==> src/rtl/ssm_dispatch_fsm.sv <==
// Instruction fetch/dispatch controller: fetches, decodes and hands each SSM instruction to one of four execution FSMs.
// Optional watchdog on the EXEC wait is enabled by defining DISPATCH_TIMEOUT_EN.
module ssm_dispatch_fsm #(
  parameter int PC_WIDTH       = 8,
  parameter int TIMEOUT_CYCLES = 64
) (
  input  logic                clock,
  input  logic                reset,
  input  logic                run,
  output logic [PC_WIDTH-1:0] instr_addr,
  output logic                instr_rd_en,
  input  logic [17:0]         instr_data,
  output logic [3:0]          FSM_start,
  output logic [5:0]          param1,
  output logic [5:0]          param2,
  input  logic [3:0]          fsm_done,
  output logic [PC_WIDTH-1:0] pc,
  output logic                busy,
  output logic                halted,
  output logic                illegal,
  output logic                timeout
);

  localparam logic [5:0] OP_NOP  = 6'h00;
  localparam logic [5:0] OP_MOV  = 6'h01;
  localparam logic [5:0] OP_ADD  = 6'h02;
  localparam logic [5:0] OP_SUB  = 6'h03;
  localparam logic [5:0] OP_XOR  = 6'h04;
  localparam logic [5:0] OP_HALT = 6'h3F;

  typedef enum logic [2:0] {
    S_IDLE,
    S_FETCH,
    S_DECODE,
    S_START,
    S_EXEC,
    S_HALT
  } state_t;

  state_t              state_q, state_d;
  logic [PC_WIDTH-1:0] pc_q, pc_d;
  logic [5:0]          param1_q, param1_d;
  logic [5:0]          param2_q, param2_d;
  logic [1:0]          sel_q, sel_d;
  logic [3:0]          start_q, start_d;
  logic                rd_en_q, rd_en_d;
  logic                busy_q, busy_d;
  logic                halted_q, halted_d;
  logic                illegal_q, illegal_d;
  logic [5:0]          op_m1;

`ifdef DISPATCH_TIMEOUT_EN
  localparam int CNT_W = $clog2(TIMEOUT_CYCLES + 1);
  logic [CNT_W-1:0] cnt_q, cnt_d;
  logic             timeout_q, timeout_d;
`endif

  // NOTE: every signal driven here gets a default first so no path can infer a latch.
  always_comb begin
    state_d   = state_q;
    pc_d      = pc_q;
    param1_d  = param1_q;
    param2_d  = param2_q;
    sel_d     = sel_q;
    illegal_d = illegal_q;
    op_m1     = instr_data[17:12] - 6'd1;
`ifdef DISPATCH_TIMEOUT_EN
    cnt_d     = cnt_q;
    timeout_d = timeout_q;
`endif

    unique case (state_q)
      S_IDLE:  if (run) state_d = S_FETCH;
      S_FETCH: state_d = S_DECODE;
      S_DECODE: begin
        param1_d = instr_data[11:6];
        param2_d = instr_data[5:0];
        case (instr_data[17:12])
          OP_NOP: begin
            pc_d    = pc_q + PC_WIDTH'(1);
            state_d = run ? S_FETCH : S_IDLE;
          end
          OP_HALT: state_d = S_HALT;
          OP_MOV, OP_ADD, OP_SUB, OP_XOR: begin
            sel_d   = op_m1[1:0];
            state_d = S_START;
          end
          default: begin
            illegal_d = 1'b1;
            state_d   = S_HALT;
          end
        endcase
      end
      S_START: begin
        state_d = S_EXEC;
`ifdef DISPATCH_TIMEOUT_EN
        cnt_d   = '0;
`endif
      end
      S_EXEC: begin
        // Only the selected FSM's done can retire the instruction.
        if (fsm_done[sel_q]) begin
          pc_d    = pc_q + PC_WIDTH'(1);
          state_d = run ? S_FETCH : S_IDLE;
        end
`ifdef DISPATCH_TIMEOUT_EN
        else if (cnt_q == CNT_W'(TIMEOUT_CYCLES - 1)) begin
          timeout_d = 1'b1;
          state_d   = S_HALT;
        end else begin
          cnt_d = cnt_q + CNT_W'(1);
        end
`endif
      end
      S_HALT:  state_d = S_HALT;
      default: state_d = S_IDLE;
    endcase

    // Outputs are registered, so they are computed from the state being entered.
    rd_en_d  = (state_d == S_FETCH);
    start_d  = (state_d == S_START) ? (4'b0001 << sel_d) : 4'b0000;
    busy_d   = (state_d != S_IDLE) && (state_d != S_HALT);
    halted_d = (state_d == S_HALT);
  end

  // NOTE: sequential state uses non-blocking assignments so all registers update together at the edge.
  always_ff @(posedge clock) begin
    if (reset) begin
      state_q   <= S_IDLE;
      pc_q      <= '0;
      param1_q  <= '0;
      param2_q  <= '0;
      sel_q     <= '0;
      start_q   <= '0;
      rd_en_q   <= 1'b0;
      busy_q    <= 1'b0;
      halted_q  <= 1'b0;
      illegal_q <= 1'b0;
`ifdef DISPATCH_TIMEOUT_EN
      cnt_q     <= '0;
      timeout_q <= 1'b0;
`endif
    end else begin
      state_q   <= state_d;
      pc_q      <= pc_d;
      param1_q  <= param1_d;
      param2_q  <= param2_d;
      sel_q     <= sel_d;
      start_q   <= start_d;
      rd_en_q   <= rd_en_d;
      busy_q    <= busy_d;
      halted_q  <= halted_d;
      illegal_q <= illegal_d;
`ifdef DISPATCH_TIMEOUT_EN
      cnt_q     <= cnt_d;
      timeout_q <= timeout_d;
`endif
    end
  end

  assign instr_addr  = pc_q;
  assign pc          = pc_q;
  assign instr_rd_en = rd_en_q;
  assign FSM_start   = start_q;
  assign param1      = param1_q;
  assign param2      = param2_q;
  assign busy        = busy_q;
  assign halted      = halted_q;
  assign illegal     = illegal_q;
`ifdef DISPATCH_TIMEOUT_EN
  assign timeout     = timeout_q;
`else
  assign timeout     = 1'b0;
`endif

endmodule
==> config.mk <==
export PLATFORM = ihp-sg13g2
export DESIGN_NAME = ssm_dispatch_fsm
export DESIGN_NICKNAME = d
export VERILOG_FILES = /design/src/rtl/ssm_dispatch_fsm.sv
export SDC_FILE = /design/constraint.sdc
export NUM_CORES = 1
export LEC_CHECK = 0
export ABC_AREA = 1
export BUFFER_PORTS_ARGS = -buffer_cell sg13g2_buf_2
export CORE_AREA = 18 18 97 100
export DETAILED_ROUTE_END_ITERATION = 10
export DIE_AREA = 0 0 115 118
export MAX_ROUTING_LAYER = Metal4
export PLACE_DENSITY = 0.79
export SYNTH_ARGS = -nofsm -noshare
export SYNTH_HDL_FRONTEND = slang
export SYNTH_SLANG_ARGS = --single-unit
==> constraint.sdc <==
create_clock -name clock -period 1.7 [get_ports clock]
set_clock_uncertainty 0.15 [all_clocks]
set_input_delay 0 -clock clock [delete_from_list [all_inputs] [get_ports clock]]
set_output_delay 0 -clock clock [all_outputs]
set_load 0.02 [all_outputs]
==> results.toml, run 1 <==
[run_status]
outcome = "finished, final reports clean"

[yosys]
netlist_area_um2 = 3059
ys_ff_latch = 33
synth_cells = 211
avgSynthCellArea_um2 = 14.50
yosysWarningCount = 1
synth_top_cell_by_area = "dfrbpq_1"
synthDistinctLibCells = 21
yosys-top-cells-area = "dfrbpq_1 53%, nand2_1 8.3%, a21oi_1 6.8%"
synth_top_area_share_pct = 52.85
yosysSeqAreaShare_pct = 52.85

[critical_path]
crit_end = "sel_q[1]$_SDFF_PP0_"
cpMaxStageDelayCell = "dlygate4sd3_1"
rrSetupSlack_ns = 0.07
cp.arrival_ns = 1.59
cp-start-kind = "input pin"
cp_cell_sequence = "dlygate4sd3_1, buf_2, nor3_1, dlygate4sd3_1, nand4_1, dlygate4sd3_1, a21oi_1"
cp-end-kind = "register"
crit_cells = 7
startpoint = "instr_data[15]"
crit_required_ns = 1.65
path_buf_inv = 4
r2r_cells = 9
max_stage_delay_ns = 0.42
reg2reg_to = "FSM_start[3]$_SDFF_PP0_"
crit_path_frequent_cell = "dlygate4sd3_1"
cp_top_family = "buffers and inverters"
crit_type = "input pin to register"
path_max_fanout = 3
r2r_start = "state_q[1]$_SDFF_PP0_"

[floorplan]
core.rowCount = 21
fp.dieArea_um2 = 13570
die_y_um = 118
nWellTaps = 0
io_pins = 62
start_util_pct = 48.95
coreArea_um2 = 6249
fp.dieW_um = 115

[place]
place_ws_ns = 0.3603
hpwl_mm = 4.638
io_buffers = 60
dpl_cell_area_um2 = 3785
place.gp.congestion = 0.6403

[timing]
drv_fanout = 0
period_needed_ns = 1.644
finalSetupViolations = 0
final_max_slew_viol_count = 0
hold_slack_ns = 0.09493
max_freq_mhz = 608.4
slew_headroom_pct = 92.87
fin_crit_sh_pct = 96.68
max_slew.worst_pin.slew_ns = 0.1788
hold_viol_final = 0
worst_slack_ns = 0.05641

[grt]
grt_max_degree = 9
grt_pass1_vias = 1714
grt_overflow_total = 0
grt_use_total_pct = 9.092
grt_pass1_wl_mm = 9.741
antenna_found_initial = 0

[clock_network]
htree_levels = 3
cts.reportedPaths.clkPinSlew_ns = 0.04
cts.sinks = 33
clk_latency_ns = 0.22
clockBufferDepth = 2
cts_tree = "done"
clock-root-buffer = "buf_4"
cts_made_buffers = 9

[final_layout]
final.fill_count = 302
drive_gt1_share_pct = 22.16
layout.nets = 363
layout_commonest_cell = "buf_2"
syn2layout_area_growth_pct = 45.26
n_antenna_cell = 0
layout.cells.most_common_list = "61 x buf_2, 35 x inv_1, 35 x nand2_1"
stdcell_area_um2 = 4443
fin_util_pct = 71.11

[pwr]
power.net_switching_w = 0.0003157
peakVddDrop_uv = 4729
p_leak_nw = 140.9
p_seq_share_pct = 64.8
switching_share_pct = 18.23
powerDensity_nw_per_um2 = 389.7
p_int_w = 0.001416
comb_power_share_pct = 12.6
finalPower_w = 0.001732
clkPwrFrac_pct = 22.6

[routing]
viasPerCell = 4.758
drt-total-wl_mm = 6.222
wl_metal3_mm = 2.686
drt_iter0_drc = 51
drcViolationCount = 0
final_antenna_net_count = 0
wl_metal2_mm = 3.380
num_vias = 1632
firstDrtPassIters = 4
wl_per_cell_um = 18.14
metal4WireLength_um = 155

[hold_path]
min-delay-path-class = "input pin to register"
holdPathStages = 8

[job]
drv_cap = 0
[power by group through the flow]
| stage | clock, W | sequential [W] | combinational (W) |
|---|---|---|---|
| 6_report | 0.000392 | 0.00112 | 0.000218 |
| 5_1_grt | 0.000441 | 0.00112 | 0.000241 |
| 4_1_cts | 0.000408 | 0.00112 | 0.000213 |
| 3_5_place_dp | 0 | 0.00113 | 0.000172 |
| 3_3_place_gp | 0 | 0.00113 | 0.000169 |
| 2_1_floorplan | 0 | 0.00115 | 0.0000858 |
[through the flow]
step / instances / setup TNS [ns]
2_1_floorplan: 243 / 0
3_3_place_gp: 296 / 0
3_5_place_dp: 296 / 0
4_1_cts: 341 / 0
5_1_grt: 343 / -0.06416
6_report: 343 / 0
[layout make-up]
| cell class | instances | area, um^2 | area share [%] |
|---|---|---|---|
| Timing Repair Buffer | 98 | 1085 | 24.42 |
| Sequential cell | 33 | 1617 | 36.38 |
| Inverter | 30 | 166.9 | 3.757 |
| Clock buffer | 9 | 130.6 | 2.940 |
| Multi-Input combinational cell | 132 | 1159 | 26.09 |
| Clock inverter | 7 | 38.10 | 0.8575 |
| Tie cell | 34 | 246.8 | 5.553 |
[repair_timing]
item / 4_1_cts / 5_1_grt
setup buffers: 0 / 2
setup endpoints to repair: 0 / 4
endpoints found under the hold margin: 33 / 0
gates resized for setup: 0 / 1
hold buffers: 29 / 0
[per-layer routing]
layer   vias to the layer above  share of wire, %  GRT usage [%]
Metal4                        0               2.5              0
Metal2                      691                54          17.12
Metal5                        -                 0              -
Metal1                      917                 -              -
Metal3                       24                43          9.951
[worst min path at each step]
stage,start,endpoint,slack [ns]
after floorplan,instr_data[11],param1[5]$_SDFFE_PP0P_,-0.05
after global placement,instr_data[0],param2[0]$_SDFFE_PP0P_,0.02
after detailed placement,instr_data[9],param1[3]$_SDFFE_PP0P_,0.02
after CTS,instr_data[13],instr_addr[7]$_SDFFE_PP0P_,0.07
after global routing,instr_data[13],instr_addr[0]$_SDFFE_PP0P_,0.12
final,instr_data[13],instr_addr[7]$_SDFFE_PP0P_,0.09
[worst min-delay path: cells and delay by family]
family | cells | cell delay (ns)
AND/OR/NAND/NOR | 4 | 0.23
AO/OA/AOI/OAI | 2 | 0.11
buffers and inverters | 2 | 0.10
[synthesized netlist by cell type, drive strengths merged]
cell    count
xnor2       5
tiehi       1
xor2        1
nor2       17
nand2b      3
nor2b       5
buf        14
o21ai      15
tielo       1
nand4       4
dfrbpq     33
nand2      36
inv        30
and2        1
a21oi      23
nor3        5
nand3      17
[flip-flops by register name, indices dropped and copies added (netlist names)]
register,cells
FSM_start,4
busy,1
halted,1
illegal,1
instr_addr,8
instr_rd_en,1
param1,6
param2,6
sel_q,2
state_q,3
[cells by family after synthesis]
family          synth area share (%)
buf+inv                        8.778
other cells                   0.4745
compound gates                 11.27
xor+xnor                       2.847
flops                          52.85
simple gates                   23.78
Power figures use the tool's default switching activity.
==> run 2: changes to the inputs <==
Settings changed: PLACE_DENSITY 0.79 to 0.89.
==> run 2 against run 1 <==
  * Clock power about the same
  * Worst hold slack worse by 0.080 ns
  * Design area up 1.1%
  * Sequential power about the same
  * Non-clock buffer count up 5
  * Core utilization up 0.75 points
  * Combinational power up 3%
  * Register-to-register slack about the same
  * Via count up 3.1%
  * Setup slack better by 0.015 ns
  * Die area unchanged
  * Clock-buffer cell count unchanged
  * Critical path type unchanged
==> results.toml, run 2 (same netlist as run 1, synthesis figures left out) <==
[run_status]
outcome = "finished, final reports clean"

[job]
drv_cap = 0

[final_layout]
drive_gt1_share_pct = 22.13
register_area_um2 = 1618
multi_input_area_um2 = 1159
syn2layout_area_growth_pct = 46.80
layout.cells.most_common_list = "61 x buf_2, 35 x inv_1, 35 x nand2_1"
largest_reg_flops = 8
n_antenna_cell = 0
layout_commonest_cell = "buf_2"
final_cells = 348
layout.nets = 368
final.fill_count = 280

[routing]
firstDrtPassIters = 4
drt-total-wl_mm = 6.406
drt_iter0_drc = 84
wl_per_cell_um = 18.41
drcViolationCount = 0
wl_metal2_mm = 3.489
metal4WireLength_um = 160
wl_metal3_mm = 2.756
viasPerCell = 4.836
num_vias = 1683
final_antenna_net_count = 0

[clock_network]
clockBufferDepth = 2
clock-root-buffer = "buf_4"
cts.sinks = 33
clk_latency_ns = 0.22
cts_tree = "done"
cts_made_buffers = 9
cts.reportedPaths.clkPinSlew_ns = 0.04
htree_levels = 3

[place]
dp_cells = 295
hpwl_mm = 4.584
io_buffers = 60
place.gp.congestion = 0.6446

[critical_path]
max_stage_delay_ns = 0.41
crit_path_frequent_cell = "dlygate4sd3_1"
cpMaxStageDelayCell = "dlygate4sd3_1"
cp-end-kind = "register"
cp.arrival_ns = 1.58
rrSetupSlack_ns = 0.08
cp_top_family = "buffers and inverters"
cp_cell_sequence = "dlygate4sd3_1, buf_2, nor3_1, dlygate4sd3_1, nand4_1, dlygate4sd3_1, a21oi_1"
cp-start-kind = "input pin"
crit_type = "input pin to register"
path_buf_inv = 4
crit_required_ns = 1.65
path_max_fanout = 3

[grt]
grt_overflow_total = 0
grt_use_total_pct = 9.376
antenna_found_initial = 0
grt_max_degree = 9
grt_pass1_wl_mm = 10.14
grt_pass1_vias = 1713

[floorplan]
start_util_pct = 48.95
coreArea_um2 = 6249
io_pins = 62
nWellTaps = 0
die_y_um = 118
fp.dieW_um = 115
core.rowCount = 21
fp.dieArea_um2 = 13570

[timing]
final_max_slew_viol_count = 0
period_needed_ns = 1.629
drv_fanout = 0
hold_slack_ns = 0.01540
fin_crit_sh_pct = 95.82
slew_headroom_pct = 92.89
hold_viol_final = 0
setup_tns_ns = 0
max_slew.worst_pin.slew_ns = 0.1783
finalSetupViolations = 0
max_freq_mhz = 613.9

[pwr]
peakVddDrop_uv = 5643
powerDensity_nw_per_um2 = 387.3
p_leak_nw = 143.8

[hold_path]
min-delay-path-class = "input pin to register"
==> run 2: cell count changes in the layout (fill, tap and decap cells not counted), sizes merged <==
cell	delta
buf	+4
dlygate4sd3	+1
==> run 2: worst min-delay path, cell delays in order <==
cell and delay, ns:
buf_2 0.06, inv_1 0.05, nor3_1 0.04, nand2_1 0.06
and2_1 0.10, nor3_1 0.05
==> run 2: metrics by stage <==
stage	total power [W]	util, %	instance area [um^2]	worst slack (ns)
after global placement	0.001301	60.45	3778	0.4620
final	0.001739	71.86	4491	0.07112
after detailed placement	0.001306	60.45	3778	0.3760
after global routing	0.001815	71.86	4491	-0.03467
after CTS	0.001743	70.99	4436	0.02730
after floorplan	0.001237	-	3291	0.5259
==> run 2: final timing paths <==
kind | from | end | depth (start not counted)
min | run | instr_rd_en$_SDFF_PP0_ | 6
max | instr_data[16] | sel_q[1]$_SDFF_PP0_ | 7
max reg2reg | state_q[1]$_SDFF_PP0_ | FSM_start[1]$_SDFF_PP0_ | 10
min reg2reg | illegal$_SDFFE_PP0P_ | illegal$_SDFFE_PP0P_ | 2
==> run 2: layer usage <==
layer	up-vias	track usage, %	share of wire, %
Metal1	931	-	-
Metal2	722	17.77	54
Metal3	30	10.17	43
Metal4	0	0	2.5
Metal5	-	-	0
==> run 2: layout make-up <==
type | instances | share of cell area, %
clock inverters | 7 | 0.8485
flip-flops and latches | 33 | 36.04
multi-input cells | 132 | 25.82
clock buffers | 9 | 2.909
inverters | 30 | 3.717
tie cells | 34 | 5.495
repair buffers | 103 | 25.17
==> run 2: timing repair <==
action                     CTS  global route
hold buffers                30             0
setup buffers                0             7
hold endpoints to repair    33             0
gates resized for setup      0             2
setup endpoints to repair    0             5
==> run 2: where the power goes <==
group	switching [W]	internal (W)	total, W
clock network	0.000186	0.000206	0.000392
registers	0.0000175	0.00111	0.00112
logic	0.000116	0.000108	0.000224
total	0.000320	0.00142	0.00174
==> run 3: changes to the inputs <==
Settings changed: CELL_PAD_IN_SITES_DETAIL_PLACEMENT set to 2, CELL_PAD_IN_SITES_GLOBAL_PLACEMENT set to 2, CORE_AREA 18 18 97 100 to 18 18 119 122, DIE_AREA 0 0 115 118 to 0 0 137 140, GPL_ROUTABILITY_DRIVEN set to 0.
Clock period 1.7 ns to 1.5 ns, I/O delays scaled along.
==> run 3 against run 2 <==
  * Critical path depth grew 2
  * Clock-buffer cell count is the same
  * Sequential share of layout area grew 1.5 points
  * Global-route usage shrank 0.68 points
  * Clock power grew 20%
  * Highest routed layer unchanged
==> results.toml, run 3 (same netlist as run 1, synthesis figures left out) <==
[run_status]
outcome = "finished, final reports clean"

[critical_path]
path_max_fanout = 3
crit_type = "input pin to register"
cp-start-kind = "input pin"
crit_required_ns = 1.46
cp-end-kind = "register"
cp.arrival_ns = 1.34
rrSetupSlack_ns = 0.15

[final_layout]
layout.nets = 356
largest_reg_flops = 8
syn2layout_area_growth_pct = 41.04
n_antenna_cell = 0
layout_commonest_cell = "buf_2"
drive_gt1_share_pct = 22.92
layout.cells.most_common_list = "60 x buf_2, 35 x inv_1, 34 x nand2_1"

[clock_network]
htree_levels = 3
clk_latency_ns = 0.23
cts.reportedPaths.clkPinSlew_ns = 0.04
clock-root-buffer = "buf_4"
cts_made_buffers = 9
cts_tree = "done"
clockBufferDepth = 2
cts.sinks = 33

[floorplan]
io_pins = 62
start_util_pct = 29.88
coreArea_um2 = 10240
nWellTaps = 0
fp.dieArea_um2 = 19180
core.rowCount = 27
die_y_um = 140
fp.dieW_um = 137

[routing]
firstDrtPassIters = 4
drt_iter0_drc = 89
drt-total-wl_mm = 8.222
wl_per_cell_um = 24.47
final_antenna_net_count = 0
num_vias = 1682
drcViolationCount = 0
viasPerCell = 5.006

[grt]
grt_pass1_vias = 1880
grt_pass1_wl_mm = 13.17
grt_overflow_total = 0
grt_max_degree = 9
antenna_found_initial = 0
grt_use_total_pct = 8.694

[timing]
slew_headroom_pct = 91.52
hold_viol_final = 0
max_slew.worst_pin.slew_ns = 0.2127
final_max_slew_viol_count = 0
max_freq_mhz = 721.8
finalSetupViolations = 0
worst_slack_ns = 0.1145
drv_fanout = 0
setup_tns_ns = 0
period_needed_ns = 1.385
fin_crit_sh_pct = 92.37

[pwr]
finalPower_w = 0.001990
p_leak_nw = 376.5
powerDensity_nw_per_um2 = 461.2
peakVddDrop_uv = 4096

[job]
drv_cap = 0

[hold_path]
min-delay-path-class = "input pin to register"

[place]
io_buffers = 60
hpwl_mm = 5.996
place_ws_ns = 0.1862
-- run 3: cell types whose count changed in the layout (fill, tap and decap cells not counted) --
cell / delta
buf_1: -1
dlygate4sd3_1: -10
nand2_2: +1
buf_2: -1
nand2_1: -1
-- run 3: layout make-up --
class                           instances  area [um^2]
Clock buffer                            9        130.6
Clock inverter                          7        38.10
Fill cell                             724         5924
Inverter                               30        166.9
Multi-Input combinational cell        132         1163
Sequential cell                        33         1618
Tie cell                               34        246.8
Timing Repair Buffer                   91        950.7
-- run 3: path summary, 6_finish.rpt --
| kind | to | depth (start not counted) | startpoint |
|---|---|---|---|
| max reg2reg | illegal$_SDFFE_PP0P_ | 7 | state_q[1]$_SDFF_PP0_ |
| min | state_q[0]$_SDFF_PP0_ | 6 | run |
| min reg2reg | illegal$_SDFFE_PP0P_ | 2 | illegal$_SDFFE_PP0P_ |
| max | illegal$_SDFFE_PP0P_ | 9 | instr_data[16] |
-- run 3: stage by stage --
stage | util, % | cells | instance area (um^2) | hold WS, ns
2_1_floorplan | - | 243 | 3291 | -0.05105
3_3_place_gp | 36.97 | 296 | 3785 | 0.01481
3_5_place_dp | 36.97 | 296 | 3785 | 0.02188
4_1_cts | 41.96 | 333 | 4297 | 0.009860
5_1_grt | 42.14 | 336 | 4315 | 0.03460
6_report | 42.14 | 336 | 4315 | 0.01946
-- run 3: what timing repair did --
| item | in CTS | in global routing |
|---|---|---|
| hold buffers | 21 | 0 |
| gates resized for setup | 0 | 2 |
| setup buffers | 0 | 4 |
| endpoints found under the hold margin | 24 | 0 |
| endpoints found under the setup margin | 0 | 1 |
-- run 3: worst max-delay path, cell delays in order --
cell and delay [ns]:
dlygate4sd3_1 0.36, buf_2 0.09, nor3_1 0.18, nand2_1 0.14, nand2_2 0.05, inv_1 0.05
o21ai_1 0.04, dlygate4sd3_1 0.38, a21oi_1 0.06
-- run 3: layer usage --
metal	global-route usage, %	up-vias	wire (um)	part of all wire [%]
Metal5	-	-	0	0
Metal4	0	0	77	0.94
Metal3	8.721	14	3345	41
Metal2	17.35	763	4798	58
Metal1	-	905	-	-
-- run 3: where the power goes --
group          total [W]  switching, W  internal, W
registers        0.00127     0.0000220      0.00125
logic           0.000247      0.000140     0.000107
clock network   0.000469      0.000235     0.000234
total            0.00199      0.000397      0.00159
